**src/rtl/csa_sum_divider_if.sv**
```systemverilog
// Handshake bundle between the CSA sum producer, the restoring divider and the result consumer.
// The master side issues dividend/divisor and accepts results; the slave side is the divider.
interface csa_sum_divider_if #(
   parameter int W  = 16,
   parameter int DW = 8
);
   logic          in_valid;
   logic          in_ready;
   logic [W-1:0]  dividend;
   logic [DW-1:0] divisor;
   logic          out_valid;
   logic          out_ready;
   logic [W-1:0]  quotient;
   logic [DW-1:0] remainder;
   logic          div_by_zero;
   logic          busy;

   modport master (
      output in_valid, dividend, divisor, out_ready,
      input  in_ready, out_valid, quotient, remainder, div_by_zero, busy
   );

   modport slave (
      input  in_valid, dividend, divisor, out_ready,
      output in_ready, out_valid, quotient, remainder, div_by_zero, busy
   );
endinterface

```
**src/rtl/csa_sum_divider.sv**
```systemverilog
// Restoring divider producing one quotient bit per clock from the CSA sum.
// Optional macro CSA_DIV_ROUND_NEAREST_EN rounds the quotient to nearest on completion.
module csa_sum_divider #(
   parameter int W  = 16,
   parameter int DW = 8
) (
   input logic               clk,
   input logic               rst,
   csa_sum_divider_if.slave  bus
);

   localparam int CW = $clog2(W);

   typedef enum logic [1:0] {
      IDLE = 2'd0,
      RUN  = 2'd1,
      DONE = 2'd2
   } state_t;

   state_t        state;
   logic [W-1:0]  dsr;
   logic [DW-1:0] dvr;
   logic [DW:0]   rem;
   logic [CW-1:0] cnt;

   logic [DW+1:0] rem_sh;
   logic [DW+1:0] trial;
   logic          fits;
   logic [DW:0]   rem_next;
   logic [W-1:0]  q_next;
   logic [W-1:0]  q_final;

   // The top bit of the widened trial is the borrow; the partial remainder stays below
   // the divisor, so the shifted value never reaches that bit and it is a true sign.
   always_comb begin
      rem_sh   = {rem, dsr[W-1]};
      trial    = rem_sh - {2'b00, dvr};
      fits     = ~trial[DW+1];
      rem_next = fits ? trial[DW:0] : rem_sh[DW:0];
      q_next   = {dsr[W-2:0], fits};
`ifdef CSA_DIV_ROUND_NEAREST_EN
      q_final  = q_next;
      if (({rem_next, 1'b0} >= {2'b00, dvr}) && (q_next != {W{1'b1}}))
         q_final = q_next + W'(1);
`else
      q_final  = q_next;
`endif
   end

   always_ff @(posedge clk or posedge rst) begin
      if (rst) begin
         state           <= IDLE;
         dsr             <= '0;
         dvr             <= '0;
         rem             <= '0;
         cnt             <= '0;
         bus.quotient    <= '0;
         bus.remainder   <= '0;
         bus.div_by_zero <= 1'b0;
         bus.out_valid   <= 1'b0;
         bus.busy        <= 1'b0;
         bus.in_ready    <= 1'b1;
      end else begin
         case (state)
            IDLE: begin
               if (bus.in_valid) begin
                  bus.busy     <= 1'b1;
                  bus.in_ready <= 1'b0;
                  if (bus.divisor == '0) begin
                     bus.quotient    <= '1;
                     bus.remainder   <= bus.dividend[DW-1:0];
                     bus.div_by_zero <= 1'b1;
                     bus.out_valid   <= 1'b1;
                     state           <= DONE;
                  end else begin
                     dsr   <= bus.dividend;
                     dvr   <= bus.divisor;
                     rem   <= '0;
                     cnt   <= '0;
                     state <= RUN;
                  end
               end
            end
            RUN: begin
               dsr <= q_next;
               rem <= rem_next;
               cnt <= cnt + CW'(1);
               if (cnt == CW'(W - 1)) begin
                  bus.quotient    <= q_final;
                  bus.remainder   <= rem_next[DW-1:0];
                  bus.div_by_zero <= 1'b0;
                  bus.out_valid   <= 1'b1;
                  state           <= DONE;
               end
            end
            DONE: begin
               // Result registers are left untouched on drain; only the valid flag clears.
               if (bus.out_ready) begin
                  bus.out_valid <= 1'b0;
                  bus.busy      <= 1'b0;
                  bus.in_ready  <= 1'b1;
                  state         <= IDLE;
               end
            end
            default: begin
               state <= IDLE;
            end
         endcase
      end
   end

endmodule

```
**src/flat_wrapper.sv**
```systemverilog
// flat-port wrapper written by rule: the top's interface ports become plain ports
module csa_sum_divider_flat 
#(
   parameter int W  = 16,
   parameter int DW = 8
)
  (clk, rst, bus_in_valid, bus_dividend, bus_divisor, bus_out_ready, bus_in_ready, bus_out_valid, bus_quotient, bus_remainder, bus_div_by_zero, bus_busy);
  csa_sum_divider_if #(.W(W), .DW(DW)) bus_i ();
  input logic clk;
  input logic rst;
  input wire logic [$bits(bus_i.in_valid)-1:0] bus_in_valid;
  input wire logic [$bits(bus_i.dividend)-1:0] bus_dividend;
  input wire logic [$bits(bus_i.divisor)-1:0] bus_divisor;
  input wire logic [$bits(bus_i.out_ready)-1:0] bus_out_ready;
  output wire logic [$bits(bus_i.in_ready)-1:0] bus_in_ready;
  output wire logic [$bits(bus_i.out_valid)-1:0] bus_out_valid;
  output wire logic [$bits(bus_i.quotient)-1:0] bus_quotient;
  output wire logic [$bits(bus_i.remainder)-1:0] bus_remainder;
  output wire logic [$bits(bus_i.div_by_zero)-1:0] bus_div_by_zero;
  output wire logic [$bits(bus_i.busy)-1:0] bus_busy;
  assign bus_i.in_valid = bus_in_valid;
  assign bus_i.dividend = bus_dividend;
  assign bus_i.divisor = bus_divisor;
  assign bus_i.out_ready = bus_out_ready;
  assign bus_in_ready = bus_i.in_ready;
  assign bus_out_valid = bus_i.out_valid;
  assign bus_quotient = bus_i.quotient;
  assign bus_remainder = bus_i.remainder;
  assign bus_div_by_zero = bus_i.div_by_zero;
  assign bus_busy = bus_i.busy;
  csa_sum_divider #(.W(W), .DW(DW)) u_core (.clk(clk), .rst(rst), .bus(bus_i));
endmodule
```
**config.mk**
```make
export PLATFORM = asap7
export DESIGN_NAME = csa_sum_divider_flat
export DESIGN_NICKNAME = d
export VERILOG_FILES = /design/src/rtl/csa_sum_divider_if.sv /design/src/rtl/csa_sum_divider.sv /design/src/flat_wrapper.sv
export SDC_FILE = /design/constraint.sdc
export NUM_CORES = 1
export LEC_CHECK = 0
export BUFFER_PORTS_ARGS = -buffer_cell BUFx4_ASAP7_75t_R
export CAP_MARGIN = 25
export CORE_MARGIN = 1
export CORE_UTILIZATION = 45
export CORNER = TC
export CTS_CLUSTER_SIZE = 10
export DETAILED_ROUTE_END_ITERATION = 6
export PLACE_DENSITY = 0.66
export SLEW_MARGIN = 30
export SYNTH_ARGS = -nofsm -noshare
export SYNTH_HDL_FRONTEND = slang
export SYNTH_SLANG_ARGS = --single-unit
```
**constraint.sdc**
```tcl
# times in ps, capacitances in fF
create_clock -name clk -period 415 [get_ports clk]
set_input_delay 41.5 -clock clk [delete_from_list [all_inputs] [get_ports clk]]
set_output_delay 41.5 -clock clk [all_outputs]
set_load 1 [all_outputs]
```
**asap7_excerpts/config.mk**
```make
# Excerpt of asap7/config.mk
# A value set with ?= is a default, which the design's own settings replace.
export DONT_USE_CELLS          = *x1p*_ASAP7* *xp*_ASAP7*
export DONT_USE_CELLS          += SDF* ICG*
export MIN_ROUTING_LAYER       ?= M2
export MIN_CLK_ROUTING_LAYER   ?= M4
export MAX_ROUTING_LAYER       ?= M7
```
**asap7_excerpts/tech.lef**
```lef
# Excerpt of asap7/lef/asap7_tech_1x_201209.lef
LAYER M2
  TYPE ROUTING ;
  DIRECTION HORIZONTAL ;
  WIDTH 0.018 ;
  PITCH 0.045 0.036 ;
END M2
LAYER M3
  TYPE ROUTING ;
  DIRECTION VERTICAL ;
  PITCH 0.036 ;
  WIDTH 0.018 ;
END M3
LAYER M4
  TYPE ROUTING ;
  DIRECTION HORIZONTAL ;
  PITCH 0.048 ;
  WIDTH 0.024 ;
END M4
LAYER M5
  TYPE ROUTING ;
  DIRECTION VERTICAL ;
  PITCH 0.048 ;
  WIDTH 0.024 ;
END M5
LAYER M6
  TYPE ROUTING ;
  DIRECTION HORIZONTAL ;
  PITCH 0.064 ;
  WIDTH 0.032 ;
END M6
LAYER M7
  TYPE ROUTING ;
  DIRECTION VERTICAL ;
  PITCH 0.064 ;
  WIDTH 0.032 ;
  TYPE ROUTING ;
  DIRECTION VERTICAL ;
END M7
# Excerpt of asap7/lef/asap7sc7p5t_28_R_1x_220121a.lef
SITE asap7sc7p5t
  CLASS CORE ;
  SIZE 0.054 BY 0.270 ;
END asap7sc7p5t
```
**asap7_excerpts/setRC.tcl**
```tcl
# Excerpt of asap7/setRC.tcl
# kohm/um and fF/um, for estimates until the routed wires are extracted.
set_layer_rc -layer M2 -resistance 4.62311E-02 -capacitance 1.84542E-01
set_layer_rc -layer M3 -resistance 3.63251E-02 -capacitance 1.53955E-01
set_layer_rc -layer M4 -resistance 2.03083E-02 -capacitance 1.89434E-01
set_layer_rc -layer M5 -resistance 1.93005E-02 -capacitance 1.71593E-01
set_layer_rc -layer M6 -resistance 1.18619E-02 -capacitance 1.76146E-01
set_layer_rc -layer M7 -resistance 1.25311E-02 -capacitance 1.47030E-01
set_wire_rc -signal -resistance 3.23151E-02 -capacitance 1.73323E-01
set_wire_rc -clock -resistance 5.13971E-02 -capacitance 1.44549E-01
```
**asap7_excerpts/cells.lib**
```liberty
/* Excerpt of the cell library that the flow read, with its values unchanged. Cells: for some kinds
   of gate, the type with the most total area after synthesis (run 1). It also covers part of the
   worst setup path after layout (run 1). Some of that path's arcs have their delay table, in full.
   Of an arc's conditions, only those that set its delay on the path are kept. Units and nominal
   conditions, the same in each file, are given once. Other cells, attributes and tables are
   omitted. */
/* asap7/lib/NLDM/asap7sc7p5t_AO_RVT_TT_nldm_211120.lib.gz */
library (asap7sc7p5t_AO_RVT_TT_nldm_211120) {
  delay_model : table_lookup;
  capacitive_load_unit (1,ff);
  leakage_power_unit : "1pW";
  time_unit : "1ps";
  voltage_unit : "1V";
  input_threshold_pct_fall : 50;
  input_threshold_pct_rise : 50;
  nom_temperature : 25;
  nom_voltage : 0.7;
  output_threshold_pct_fall : 50;
  output_threshold_pct_rise : 50;
  slew_lower_threshold_pct_fall : 10;
  slew_lower_threshold_pct_rise : 10;
  slew_upper_threshold_pct_fall : 90;
  slew_upper_threshold_pct_rise : 90;
  operating_conditions (PVT_0P7V_25C) {
    process : 1;
    temperature : 25;
    voltage : 0.7;
  }
  cell (AOI22x1_ASAP7_75t_R) {
    area : 0.1458;
    leakage_power () {
      value : 176.342;
    }
    pin (Y) {
      direction : output;
      function : "(!A1 * !B1) + (!A1 * !B2) + (!A2 * !B1) + (!A2 * !B2)";
    }
    pin (A1) {
      direction : input;
      capacitance : 1.07125;
    }
    pin (A2) {
      direction : input;
      capacitance : 1.20547;
    }
    pin (B1) {
      direction : input;
      capacitance : 0.977455;
    }
    pin (B2) {
      direction : input;
      capacitance : 1.12135;
    }
  }
}
/* asap7/lib/NLDM/asap7sc7p5t_OA_RVT_TT_nldm_211120.lib.gz */
library (asap7sc7p5t_OA_RVT_TT_nldm_211120) {
  lu_table_template (delay_template_7x7_x1) {
    variable_1 : input_net_transition;
    variable_2 : total_output_net_capacitance;
  }
  cell (OA211x2_ASAP7_75t_R) {
    area : 0.11664;
    pin (Y) {
      direction : output;
      function : "(A1 * B * C) + (A2 * B * C)";
      timing () {
        related_pin : "A2";
        timing_sense : positive_unate;
        timing_type : combinational;
        cell_fall (delay_template_7x7_x1) {
          index_1 ("5, 10, 20, 40, 80, 160, 320");
          index_2 ("1.44, 2.88, 5.76, 11.52, 23.04, 46.08, 92.16");
          values ( \
            "31.5578, 35.5282, 41.8861, 52.5695, 72.0952, 109.872, 184.95", \
            "32.887, 36.8456, 43.1907, 53.945, 73.4635, 111.245, 186.321", \
            "35.7935, 39.7477, 46.1009, 56.8596, 76.3913, 114.163, 189.254", \
            "42.454, 46.3592, 52.7151, 63.1819, 82.8913, 120.75, 195.743", \
            "53.2941, 57.3994, 63.9327, 74.7721, 94.315, 132.015, 206.982", \
            "68.507, 72.948, 79.8174, 90.9587, 110.754, 148.618, 223.711", \
            "90.3945, 95.163, 102.684, 114.278, 134.36, 172.45, 247.637" \
          );
        }
      }
    }
    pin (A1) {
      direction : input;
      capacitance : 0.488092;
    }
    pin (A2) {
      direction : input;
      capacitance : 0.516908;
    }
    pin (B) {
      direction : input;
      capacitance : 0.393812;
    }
    pin (C) {
      direction : input;
      capacitance : 0.404454;
    }
  }
}
/* asap7/lib/NLDM/asap7sc7p5t_SEQ_RVT_TT_nldm_220123.lib */
library (asap7sc7p5t_SEQ_RVT_TT_nldm_220123) {
  cell (DFFASRHQNx1_ASAP7_75t_R) {
    area : 0.37908;
    leakage_power () {
      value : 288.555;
    }
    pin (QN) {
      direction : output;
      function : "IQN";
    }
    pin (CLK) {
      direction : input;
      capacitance : 0.462899;
    }
    pin (D) {
      direction : input;
      capacitance : 0.561679;
    }
    pin (RESETN) {
      direction : input;
      capacitance : 0.73979;
    }
    pin (SETN) {
      direction : input;
      capacitance : 1.07945;
    }
    ff (IQN,IQNN) {
      clear : "!SETN";
      clocked_on : "CLK";
      next_state : "!D";
      preset : "!RESETN";
    }
  }
}
/* asap7/lib/NLDM/asap7sc7p5t_SIMPLE_RVT_TT_nldm_211120.lib.gz */
library (asap7sc7p5t_SIMPLE_RVT_TT_nldm_211120) {
  lu_table_template (delay_template_7x7_x1) {
    variable_1 : input_net_transition;
    variable_2 : total_output_net_capacitance;
  }
  cell (AND3x4_ASAP7_75t_R) {
    area : 0.20412;
    pin (Y) {
      direction : output;
      function : "(A * B * C)";
      timing () {
        related_pin : "B";
        timing_sense : positive_unate;
        timing_type : combinational;
        cell_rise (delay_template_7x7_x1) {
          index_1 ("5, 10, 20, 40, 80, 160, 320");
          index_2 ("2.88, 5.76, 11.52, 23.04, 46.08, 92.16, 184.32");
          values ( \
            "27.1181, 31.3445, 38.3602, 50.7369, 74.115, 120.103, 211.839", \
            "28.5552, 32.7843, 39.8008, 52.1652, 75.5293, 121.538, 213.28", \
            "31.0746, 35.2876, 42.3055, 54.6614, 78.0385, 124.051, 215.795", \
            "35.4894, 39.7182, 46.8363, 59.2206, 82.595, 128.612, 220.356", \
            "42.2205, 46.5761, 53.7814, 66.362, 89.8634, 135.897, 227.635", \
            "51.0958, 55.6631, 63.0183, 75.6778, 99.3147, 145.704, 237.468", \
            "61.4104, 66.4864, 74.2626, 87.1422, 110.814, 156.856, 248.871" \
          );
        }
      }
    }
    pin (A) {
      direction : input;
      capacitance : 0.994911;
    }
    pin (B) {
      direction : input;
      capacitance : 0.952843;
    }
    pin (C) {
      direction : input;
      capacitance : 0.984791;
    }
  }
  cell (MAJx2_ASAP7_75t_R) {
    area : 0.13122;
    pin (Y) {
      direction : output;
      function : "(A * B) + (A * C) + (B * C)";
      timing () {
        related_pin : "C";
        timing_sense : positive_unate;
        timing_type : combinational;
        when : "(!A * B)";
        cell_fall (delay_template_7x7_x1) {
          index_1 ("5, 10, 20, 40, 80, 160, 320");
          index_2 ("1.44, 2.88, 5.76, 11.52, 23.04, 46.08, 92.16");
          values ( \
            "27.1026, 30.654, 36.5086, 46.7065, 65.8418, 103.434, 178.365", \
            "28.7274, 32.2831, 38.1369, 48.3379, 67.4714, 105.066, 179.999", \
            "31.6061, 35.1627, 41.0159, 51.2183, 70.3566, 107.958, 182.889", \
            "36.8218, 40.3671, 46.2383, 56.4334, 75.5673, 113.171, 188.101", \
            "44.6411, 48.3506, 54.463, 64.8294, 84.0649, 121.66, 196.604", \
            "55.4399, 59.5234, 65.8787, 76.5576, 95.9765, 133.694, 208.677", \
            "70.453, 75.0153, 81.9651, 93.1067, 112.764, 150.518, 225.639" \
          );
        }
      }
    }
    pin (A) {
      direction : input;
      capacitance : 0.597618;
    }
    pin (B) {
      direction : input;
      capacitance : 1.12771;
    }
    pin (C) {
      direction : input;
      capacitance : 0.95901;
    }
  }
  cell (NAND2x1_ASAP7_75t_R) {
    area : 0.08748;
    leakage_power () {
      value : 91.2355;
    }
    pin (Y) {
      direction : output;
      function : "(!A) + (!B)";
    }
    pin (A) {
      direction : input;
      capacitance : 0.990183;
    }
    pin (B) {
      direction : input;
      capacitance : 0.990331;
    }
  }
}
```
Cells and area after synthesis (run 1), for the excerpt's cell types:

Instances and area
* DFFASRHQNx1: count 67, total area 25.398 µm²
* NAND2x1: count 35, total area 3.062 µm²
* AOI22x1: count 20, total area 2.916 µm²
* OA211x2: count 20, total area 2.333 µm²
* MAJx2: count 3, total area 0.394 µm²
* AND3x4: count 1, total area 0.204 µm²
* other types (32): count 224, total area 20.995 µm²
* total: count 370, total area 55.302 µm²

Slew, load and delay along the final worst setup path (run 1):

With extracted wires. A load is pins plus wire; the timer also models wire resistance, so a delay can differ from the table's value at that load.

* kind: reg-to-reg
* clock arrival at the launching flip-flop: 61.0 ps

Arc by arc
* DFFASRHQNx1: arc CLK -> QN, edges rise -> fall, wire delay to the input 0.0 ps, slew at the input 21.2 ps, fanout 3, load 2.39 fF, cell delay 69.5 ps, output arrival 130.5 ps
* INVx1: arc A -> Y, edges fall -> rise, wire delay to the input 0.1 ps, slew at the input 35.2 ps, fanout 3, load 3.81 fF, cell delay 30.2 ps, output arrival 160.7 ps
* FAx1: arc B -> CON, edges rise -> fall, wire delay to the input 0.3 ps, slew at the input 40.9 ps, fanout 2, load 2.09 fF, cell delay 35.1 ps, output arrival 196.1 ps
* MAJx2: arc C -> Y, edges fall -> fall, wire delay to the input 0.1 ps, slew at the input 43.5 ps, fanout 2, load 1.40 fF, cell delay 37.4 ps, output arrival 233.6 ps
* OA211x2: arc A2 -> Y, edges fall -> fall, wire delay to the input 0.1 ps, slew at the input 12.7 ps, fanout 4, load 3.31 fF, cell delay 38.5 ps, output arrival 272.2 ps
* OR5x2: arc E -> Y, edges fall -> fall, wire delay to the input 0.2 ps, slew at the input 22.2 ps, fanout 7, load 6.68 fF, cell delay 74.1 ps, output arrival 346.5 ps
* NAND3x2: arc C -> Y, edges fall -> rise, wire delay to the input 0.8 ps, slew at the input 40.7 ps, fanout 6, load 5.63 fF, cell delay 36.3 ps, output arrival 383.5 ps
* AND3x4: arc B -> Y, edges rise -> rise, wire delay to the input 0.7 ps, slew at the input 52.6 ps, fanout 2, load 1.54 fF, cell delay 35.6 ps, output arrival 419.8 ps
* OA31x2: arc A1 -> Y, edges rise -> rise, wire delay to the input 0.1 ps, slew at the input 12.8 ps, fanout 1, load 0.59 fF, cell delay 27.6 ps, output arrival 447.6 ps

* data arrival time: 447.6 ps
* data required time: 459.6 ps
* slack: 12.1 ps

==> out/metrics.csv, run 1 <==
metric;value;unit
yosysUniqueCellTypes;38;
synth-adder-area-share;1.08;%
synth_area_leaders;DFFASRHQNx1 (46%), NAND2x1 (5.5%), AOI22x1 (5.3%), AO21x1 (4.4%), OA211x2 (4.2%);
setup_violations;0;
period_share;97.1;%
grt_pass1_vias;3611;
synth_area_per_cell;0.149;µm²
die_y;13.1;µm
cp.required;460;ps
path_max_fanout;7;
num_io_pins;56;
power_frac_clock;12.3;%
synth-seq-cells;67;
layout-drive-gt1-share;33.3;%
critPathKind;reg -> reg;
top_layer;M5;
final_cell_mix;DFFASRHQNx1 (67), TIEHIx1 (67), BUFx4 (64);
drt-pass1-iter-count;4;
clock_path_buffers;2;
post-route-drc-count;0;
globalRouteTotalUtil;8.36;%
cp-start-kind;flip-flop;
core;119;µm²
rsz0062_at_grt;no;
hpwl;836;µm
cts_root_buf;BUFx4;
m2Wirelength;453;µm
finalWorstSetupSlack;12.1;ps
relSlewSlack;41.9;%
leakage;0.0491;µW
r2r_start;u_core.dvr[1]$_DFFE_PP0P_;
synth_compound_area_share;28.4;%
clock-sinks;67;
min_from;bus_divisor[5];
synth-seq-area-share;45.9;%
ir_drop;7640;µV
placedCellCount;562;
rows;40;
nFillCells;625;
critPathArrivalTime;448;ps
hp-class;in -> reg;
fin_crit;403;ps
htreeDepth;3;
n_antenna_cell;0;
synthXorXnorAreaFrac;3.53;%
portBuffers;55;
overflow;0;
end_kind;flip-flop;
die-area;171;µm²
switching_share;40.7;%
seqPwrFrac;33.2;%
postCtsSetupRepairBufs;0;
routed_wl;1.12;mm
p_int;672;µW
synth_top_area_cell;DFFASRHQNx1;
wl_per_cell;1.93;µm
cts_tree;done;
synth_top_area_share;45.9;%
antenna_left;0;
synth_area;55.3;µm²
skew;3.82;ps
wl_m3;527;µm
finalNetCount;523;
ys_warn_count;1;
grt_pass1_wl;1.80;mm
syn_inst;370;
p_switching;461;µW
comb_power_share;54.6;%
drt-initial-drc-count;167;
grt_max_degree;44;
area_growth;22.6;%
cts_buffers;9;
m4_wirelength;103;µm
finalPower;1130;µW
routabilityCongestion;0.591;
status;complete, no violations;
power.density;16700;mW/mm²
dr_total_vias;3954;
synthSimpleGateAreaFrac;14.4;%
fmax;2480;MHz
initial_core_util;46.5;%
die_w;13.1;µm
fin_cells;579;
synth_comb_area_leader;compound AO/OA/AOI/OAI gates;
path_clk_slew;21;ps
max_slew.worst_pin.slew;186;ps
avgViaCountPerCell;6.83;
drv_cap;0;
drv_slew;0;
critical_path.startpoint;u_core.dvr[1]$_DFFE_PP0P_;
hold_viol;0;
clock_latency;62;ps
place_ws;-2.84;ps
[state kept, by name, indices dropped and copies added (netlist names)]
name,flops
u_core.dvr,8
u_core.bus.out_valid,1
u_core.bus.div_by_zero,1
u_core.bus.in_ready,1
u_core.dsr,16
u_core.bus.busy,1
u_core.bus.quotient,16
u_core.bus.remainder,8
u_core.cnt,4
u_core.state,2
u_core.rem,9
[final timing paths]
kind                                                        to  slack, ps  cells after the start
max in group asynchronous  u_core.bus.remainder[1]$_DFFE_PP0P_        297                      3
setup reg to reg           u_core.bus.remainder[3]$_DFFE_PP0P_         12                      8
hold / removal                       u_core.dvr[5]$_DFFE_PP0P_          6                      3
setup / recovery           u_core.bus.remainder[3]$_DFFE_PP0P_         12                      8
min in group asynchronous   u_core.bus.quotient[3]$_DFFE_PP0P_         10                      2
hold reg to reg             u_core.bus.quotient[3]$_DFFE_PP0P_         56                      1
[stage by stage]
step	instance area (µm²)	util, %	hold slack [ps]	setup TNS [ps]
after CTS	67.6	56.8	5.08	0
after floorplan	58.2	-	47.4	0
after global placement	65.7	55.2	56.9	0
after global routing	67.8	57.0	2.84	0
after detailed placement	65.7	55.2	57.3	-6.76
final	67.8	57.0	6.17	0
[cell usage after synthesis (all sizes together)]
| master | instances |
|---|---|
| DFFASRHQN | 67 |
| INV | 50 |
| NAND2 | 35 |
| AO21 | 28 |
| OA21 | 21 |
| AOI22 | 20 |
| OA211 | 20 |
| AOI21 | 18 |
| BUF | 18 |
| AND2 | 14 |
| XNOR2 | 10 |
| AND3 | 9 |
| OR3 | 9 |
| OAI21 | 7 |
| NOR2 | 6 |
| AO221 | 5 |
| AND5 | 4 |
| AO22 | 3 |
| AO32 | 3 |
| MAJ | 3 |
| OA31 | 3 |
| OR2 | 3 |
| OR4 | 3 |
| AO31 | 2 |
| OR5 | 2 |
| XOR2 | 2 |
| AOI221 | 1 |
| FA | 1 |
| NAND3 | 1 |
| OA22 | 1 |
| TIEHI | 1 |
[metal layers]
layer	vias up	GRT usage (%)
M4	36	2.16
M2	2232	20.7
M1	1466	-
M7	-	0
M3	220	15.7
M6	0	0
M5	0	2.81
[logic make-up (layout without fill, tap and decap cells)]
family / count (synthesis) / after routing
adders and majority gates: 4 / 4
xor gates and xnor gates: 12 / 12
AOI/OAI and AO/OA: 132 / 132
DFF: 67 / 67
buffers and inverters: 68 / 130
and+or+nand+nor: 86 / 87
other: 1 / 67
[power groups by stage]
stage	Combinational [µW]	Sequential, µW	Clock, µW
2_1_floorplan	529	369	0
3_3_place_gp	607	382	0
3_5_place_dp	611	382	0
4_1_cts	615	377	140
5_1_grt	648	383	147
6_report	618	376	139
[cell type report]
| type | instances | area (µm²) | share of cell area (%) |
|---|---|---|---|
| Clock buffer | 13 | 1.55 | 2.28 |
| Inverter | 50 | 2.23 | 3.29 |
| Timing Repair Buffer | 64 | 6.58 | 9.70 |
| Tap cell | 80 | 2.33 | 3.44 |
| Sequential cell | 67 | 25.4 | 37.5 |
| Clock inverter | 3 | 0.233 | 0.344 |
| Multi-Input combinational cell | 235 | 26.5 | 39.1 |
| Tie cell | 67 | 2.93 | 4.32 |
[timing repair]
item	in CTS	in global routing
endpoints found under the setup margin	7	7
gates cloned	0	1
gates resized for setup	1	1
endpoints found under the hold margin	0	0
hold buffers	0	0
pin swaps	0	1
[worst max-delay path, cell delays in order (launching register included)]
cell	delay, ps
DFFASRHQNx1	70
INVx1	30
FAx1	35
MAJx2	37
OA211x2	38
OR5x2	74
NAND3x2	36
AND3x4	36
OA31x2	28
Note: power is estimated with default switching activity, not from simulation.
==> run 2, diff against run 1 <==
ABC_AREA = 1   (was unset)
CTS_CLUSTER_SIZE = unset   (was 10)
==> out/metrics.csv, run 2 <==
metric;value;unit
synth_compound_area_share;23.0;%
initial_core_util;46.1;%
drt-pass1-iter-count;3;
portBuffers;55;
clock_latency;63;ps
relSlewSlack;44.3;%
critPathArrivalTime;449;ps
setup_violations;0;
synth-seq-cells;67;
nFillCells;691;
fin_cells;622;
antenna_left;0;
end_kind;flip-flop;
drt-initial-drc-count;109;
path_clk_slew;24;ps
synth-seq-area-share;44.3;%
hold_viol;0;
cts_tree;done;
clock_path_buffers;2;
synth_common_cells;DFFASRHQNx1 (67), INVx1 (67), NOR2x1 (49);
rsz0062_at_grt;no;
final_cell_area;69.4;µm²
wl_m3;499;µm
period_share;94.8;%
overflow;0;
m4_wirelength;66;µm
synth_top_area_cell;DFFASRHQNx1;
crit_end;u_core.rem[7]$_DFFE_PP0P_;
synth_area_per_cell;0.140;µm²
synthSimpleGateAreaFrac;19.7;%
wl_per_cell;1.70;µm
postCtsSetupRepairBufs;0;
drv_slew;0;
r2r_cells;12;
finalNetCount;564;
synth_area_leaders;DFFASRHQNx1 (44%), NOR2x1 (7.5%), AO21x1 (6.9%), OAI21x1 (5.3%), INVx1 (5.1%);
r2r_start;u_core.dsr[15]$_DFFE_PP0P_;
hpwl;805;µm
cp.required;471;ps
placed_cell_area;67.6;µm²
r2r-end;u_core.rem[7]$_DFFE_PP0P_;
grt_pass1_vias;3551;
leakage;0.0484;µW
htreeDepth;3;
num_io_pins;56;
finalPower;1270;µW
skew;4.11;ps
placedCellCount;605;
routabilityCongestion;0.554;
fmax;2540;MHz
synthXorXnorAreaFrac;4.22;%
cts_root_buf;BUFx4;
ys.flop_type;DFFASRHQNx1;
status;complete, no violations;
r2r_slack;22;ps
die_w;13.3;µm
clock-sinks;67;
layout-drive-gt1-share;25.4;%
globalRouteTotalUtil;7.68;%
cp-start-kind;flip-flop;
rows;41;
ir_drop;7990;µV
core;124;µm²
dr_total_vias;3784;
synth_top_area_share;44.3;%
die_y;13.3;µm
avgViaCountPerCell;6.08;
hp-class;in -> reg;
holdWs;3.49;ps
fin_crit;393;ps
grt_pass1_wl;1.75;mm
synth-adder-area-share;0.356;%
critPathKind;reg -> reg;
post-route-drc-count;0;
die-area;177;µm²
top_layer;M5;
grt_max_degree;40;
power.density;18300;mW/mm²
syn_inst;410;
multi_input_area;27.1;µm²
cts_buffers;9;
synth_comb_area_leader;compound AO/OA/AOI/OAI gates;
fin_tns_setup;0;ps
area_growth;21.1;%
max_slew.worst_pin.slew;178;ps
seq_area;25.4;µm²
async_reset_ff_share;100;%
path_max_fanout;10;
synth_area;57.3;µm²
min_from;bus_divisor[4];
critical_path.startpoint;u_core.dsr[15]$_DFFE_PP0P_;
final_cell_mix;DFFASRHQNx1 (67), TIEHIx1 (67), INVx1 (66);
ys_warn_count;1;
drv_cap;0;
n_antenna_cell;0;
reg_top3;u_core.bus.quotient: 16 flops, u_core.dsr: 16 flops, u_core.rem: 9 flops;
m2Wirelength;459;µm
yosysUniqueCellTypes;29;
routed_wl;1.06;mm
## run 2: cell types whose count changed in the layout (fill, tap and decap cells not counted), sizes merged, moves of 10 or more
| cell | change |
|---|---|
| OAI21 | +19 |
| OA21 | -15 |
| NAND2 | -12 |
| OA211 | -19 |
| INV | +21 |
| NOR2 | +46 |
| AO21 | +17 |
| AND2 | +10 |
## run 2: routing by layer
metal,up-vias,global-route usage (%)
M7,-,0
M2,2101,19.2
M6,0,0
M5,0,2.60
M1,1485,-
M3,160,14.1
M4,38,2.13
## run 2: cell families after synthesis
logic type               after synthesis
adder cells (fa/ha/maj)                1
AO/OA/AOI/OAI                        121
buffers and inverters                 88
AND/OR/NAND/NOR                      117
flip-flops                            67
other                                  1
XOR/XNOR                              15
## run 2: metrics by stage
step	worst slack, ps	util, %
2_1_floorplan	57.2	-
3_3_place_gp	38.7	54.4
3_5_place_dp	31.8	54.4
4_1_cts	22.9	55.8
5_1_grt	7.11	55.8
6_report	21.6	55.8
## run 2: worst min path at each step
stage,to,depth (start not counted)
after floorplan,u_core.dvr[7]$_DFFE_PP0P_,1
after global placement,u_core.cnt[3]$_DFFE_PP0P_,1
after detailed placement,u_core.bus.in_ready$_DFFE_PP1P_,1
after CTS,u_core.dvr[5]$_DFFE_PP0P_,2
after global routing,u_core.dvr[4]$_DFFE_PP0P_,2
final,u_core.dvr[4]$_DFFE_PP0P_,2
## run 2: report_power, final
group | internal (µW) | switching (µW) | total (µW) | leakage, µW
clock network | 62.7 | 74.5 | 137 | 0.00211
registers | 287 | 78.3 | 365 | 0.0120
logic | 345 | 426 | 771 | 0.0344
total | 694 | 579 | 1270 | 0.0484
## run 2: critical path: stages (launching register included)
cell and delay (ps):
DFFASRHQNx1 81, NAND2x1 30, INVx1 16, FAx1 39, INVx1 19, NOR2x1 15
OAI21x1 15, OAI21x1 25, NOR3x2 39, NOR2x2 41, NOR2x1 24, OAI21x1 22
OAI21x1 14
## run 2: what timing repair did
| action | CTS | global route |
|---|---|---|
| hold endpoints to repair | 0 | 1 |
| gates resized for setup | 0 | 0 |
| setup endpoints to repair | 0 | 0 |
| hold buffers | 0 | 1 |
## run 2: area by class of cell
| class | instances | share of cell area [%] |
|---|---|---|
| inverters | 69 | 4.41 |
| multi-input cells | 254 | 39.0 |
| repair buffers | 67 | 9.83 |
| clock inverters | 5 | 0.609 |
| clock buffers | 11 | 1.87 |
| tie cells | 67 | 4.22 |
| flip-flops and latches | 67 | 36.6 |
| well taps | 82 | 3.44 |
==> run 3, diff against run 2 <==
PLACE_DENSITY = 0.69   (was 0.66)
clock period = 340 ps   (was 415 ps; I/O delays follow)
==> out/metrics.csv, run 3 (synthesis results as in run 2) <==
metric;value;unit
multi_input_area;27.2;µm²
portBuffers;55;
routabilityCongestion;0.558;
p_switching;708;µW
crit_chain;INVx1 -> NAND2x1 -> INVx1 -> FAx1 -> INVx1 -> NOR2x1 -> OAI21x1 -> OAI21x1 -> NOR3x2 -> BUFx4f -> NOR3x1 -> OAI21x1 -> AOI21x1;
clock-sinks;67;
crit_path_max_incr_delay;61;ps
hpwl;835;µm
die_y;13.3;µm
hold_viol;0;
clock_path_buffers;2;
routed_wl;1.08;mm
fin_cells;648;
avgViaCountPerCell;6.03;
max_slew.worst_pin.slew;175;ps
seq_area;25.4;µm²
cp_top_family;buffers and inverters;
path_clk_slew;21;ps
cp_slowest_cell;DFFASRHQNx1;
dr_total_vias;3908;
critPathArrivalTime;382;ps
finalNetCount;591;
antenna_left;0;
grt_max_degree;31;
post-route-drc-count;0;
grt_pass1_vias;3742;
drv_cap;0;
clock_latency;63;ps
die-area;177;µm²
overflow;0;
htreeDepth;3;
core;124;µm²
die_w;13.3;µm
status;complete, no violations;
setup_violations;0;
cp-start-kind;flip-flop;
power_frac_clock;10.7;%
area_growth;25.3;%
drv_slew;0;
cts_root_buf;BUFx4;
placedCellCount;619;
final_cell_mix;DFFASRHQNx1 (67), TIEHIx1 (67), INVx1 (65);
cts_tree;done;
drt-pass1-iter-count;3;
critPathKind;reg -> reg;
switching_share;44.0;%
power.density;22400;mW/mm²
ir_drop;10200;µV
seqPwrFrac;26.8;%
initial_core_util;46.1;%
end_kind;flip-flop;
cp.required;385;ps
leakage;0.0515;µW
num_io_pins;56;
rows;41;
fin_tns_setup;0;ps
nFillCells;711;
globalRouteTotalUtil;7.80;%
layout-drive-gt1-share;29.0;%
critPathBufInv;4;
fin_crit;338;ps
rsz0062_at_grt;yes;
period_share;99.3;%
hp-class;in -> async;
fmax;2960;MHz
relSlewSlack;45.4;%
path_max_fanout;4;
p_int;902;µW
grt_pass1_wl;1.76;mm
cts_buffers;9;
comb_power_share;62.5;%
n_antenna_cell;0;
drt-initial-drc-count;52;
skew;4.51;ps
wl_per_cell;1.67;µm
reg_top3;u_core.bus.quotient: 16 flops, u_core.dsr: 16 flops, u_core.rem: 9 flops;
[run 3: cell types whose count changed in the layout (fill, tap and decap cells not counted)]
cell and change:
BUFx4f +1, BUFx10 -2, INVx2 +1, BUFx3 +14
INVx1 -1, INVx6 -1, BUFx8 +3, INVx4 -1
INVx3 -2, BUFx2 +10, BUFx6f +3, NOR2x2 +1
[run 3: timing repair]
action / CTS / global route
hold buffers: 9 / 1
setup buffers: 0 / 2
hold endpoints to repair: 9 / 1
resized for setup: 0 / 5
endpoints found under the setup margin: 0 / 17
[run 3: final timing paths]
check / endpoint / cells after the start / slack (ps) / from
setup / recovery: u_core.bus.remainder[3]$_DFFE_PP0P_ / 13 / 2 / u_core.dvr[0]$_DFFE_PP0P_
hold / removal: u_core.dvr[1]$_DFFE_PP0P_ / 2 / 3 / rst
setup reg to reg: u_core.bus.remainder[3]$_DFFE_PP0P_ / 13 / 2 / u_core.dvr[0]$_DFFE_PP0P_
hold reg to reg: u_core.bus.quotient[0]$_DFFE_PP0P_ / 1 / 56 / u_core.bus.quotient[0]$_DFFE_PP0P_
max in group asynchronous: u_core.bus.quotient[6]$_DFFE_PP0P_ / 3 / 243 / rst
min in group clk: u_core.bus.remainder[2]$_DFFE_PP0P_ / 3 / 3 / bus_dividend[2]
[run 3: layout make-up]
cell class,count,area share (%)
Sequential cell,67,35.3
Timing Repair Buffer,93,12.6
Tie cell,67,4.08
Inverter,69,4.28
Clock inverter,1,0.101
Multi-Input combinational cell,255,37.9
Clock buffer,14,2.35
Tap cell,82,3.33
[run 3: per-layer routing]
metal | GRT usage (%) | wire length, µm | up-vias
M1 | - | - | 1538
M2 | 17.5 | 421 | 2160
M3 | 16.2 | 553 | 172
M4 | 1.63 | 70 | 38
M5 | 2.90 | 34 | 0
M6 | 0 | 0 | 0
M7 | 0 | 0 | -
[run 3: power by group through the flow]
| stage | clock network, µW | logic, µW | registers (µW) |
|---|---|---|---|
| 2_1_floorplan | 0 | 842 | 432 |
| 3_3_place_gp | 0 | 974 | 438 |
| 3_5_place_dp | 0 | 988 | 439 |
| 4_1_cts | 174 | 991 | 433 |
| 5_1_grt | 181 | 1060 | 440 |
| 6_report | 172 | 1010 | 432 |
[run 3: stage by stage]
| step | setup slack [ps] | cell area, µm² | util (%) | hold WS [ps] | power, µW |
|---|---|---|---|---|---|
| 6_report | 2.48 | 71.9 | 57.8 | 2.78 | 1610 |
| 5_1_grt | -11.2 | 71.9 | 57.8 | 0.352 | 1680 |
| 4_1_cts | 2.42 | 71.3 | 57.3 | 0.847 | 1600 |
| 3_5_place_dp | 4.05 | 68.8 | 55.4 | 57.3 | 1430 |
| 3_3_place_gp | 9.48 | 68.8 | 55.4 | 56.2 | 1410 |
| 2_1_floorplan | -15.7 | 60.2 | - | 41.9 | 1270 |
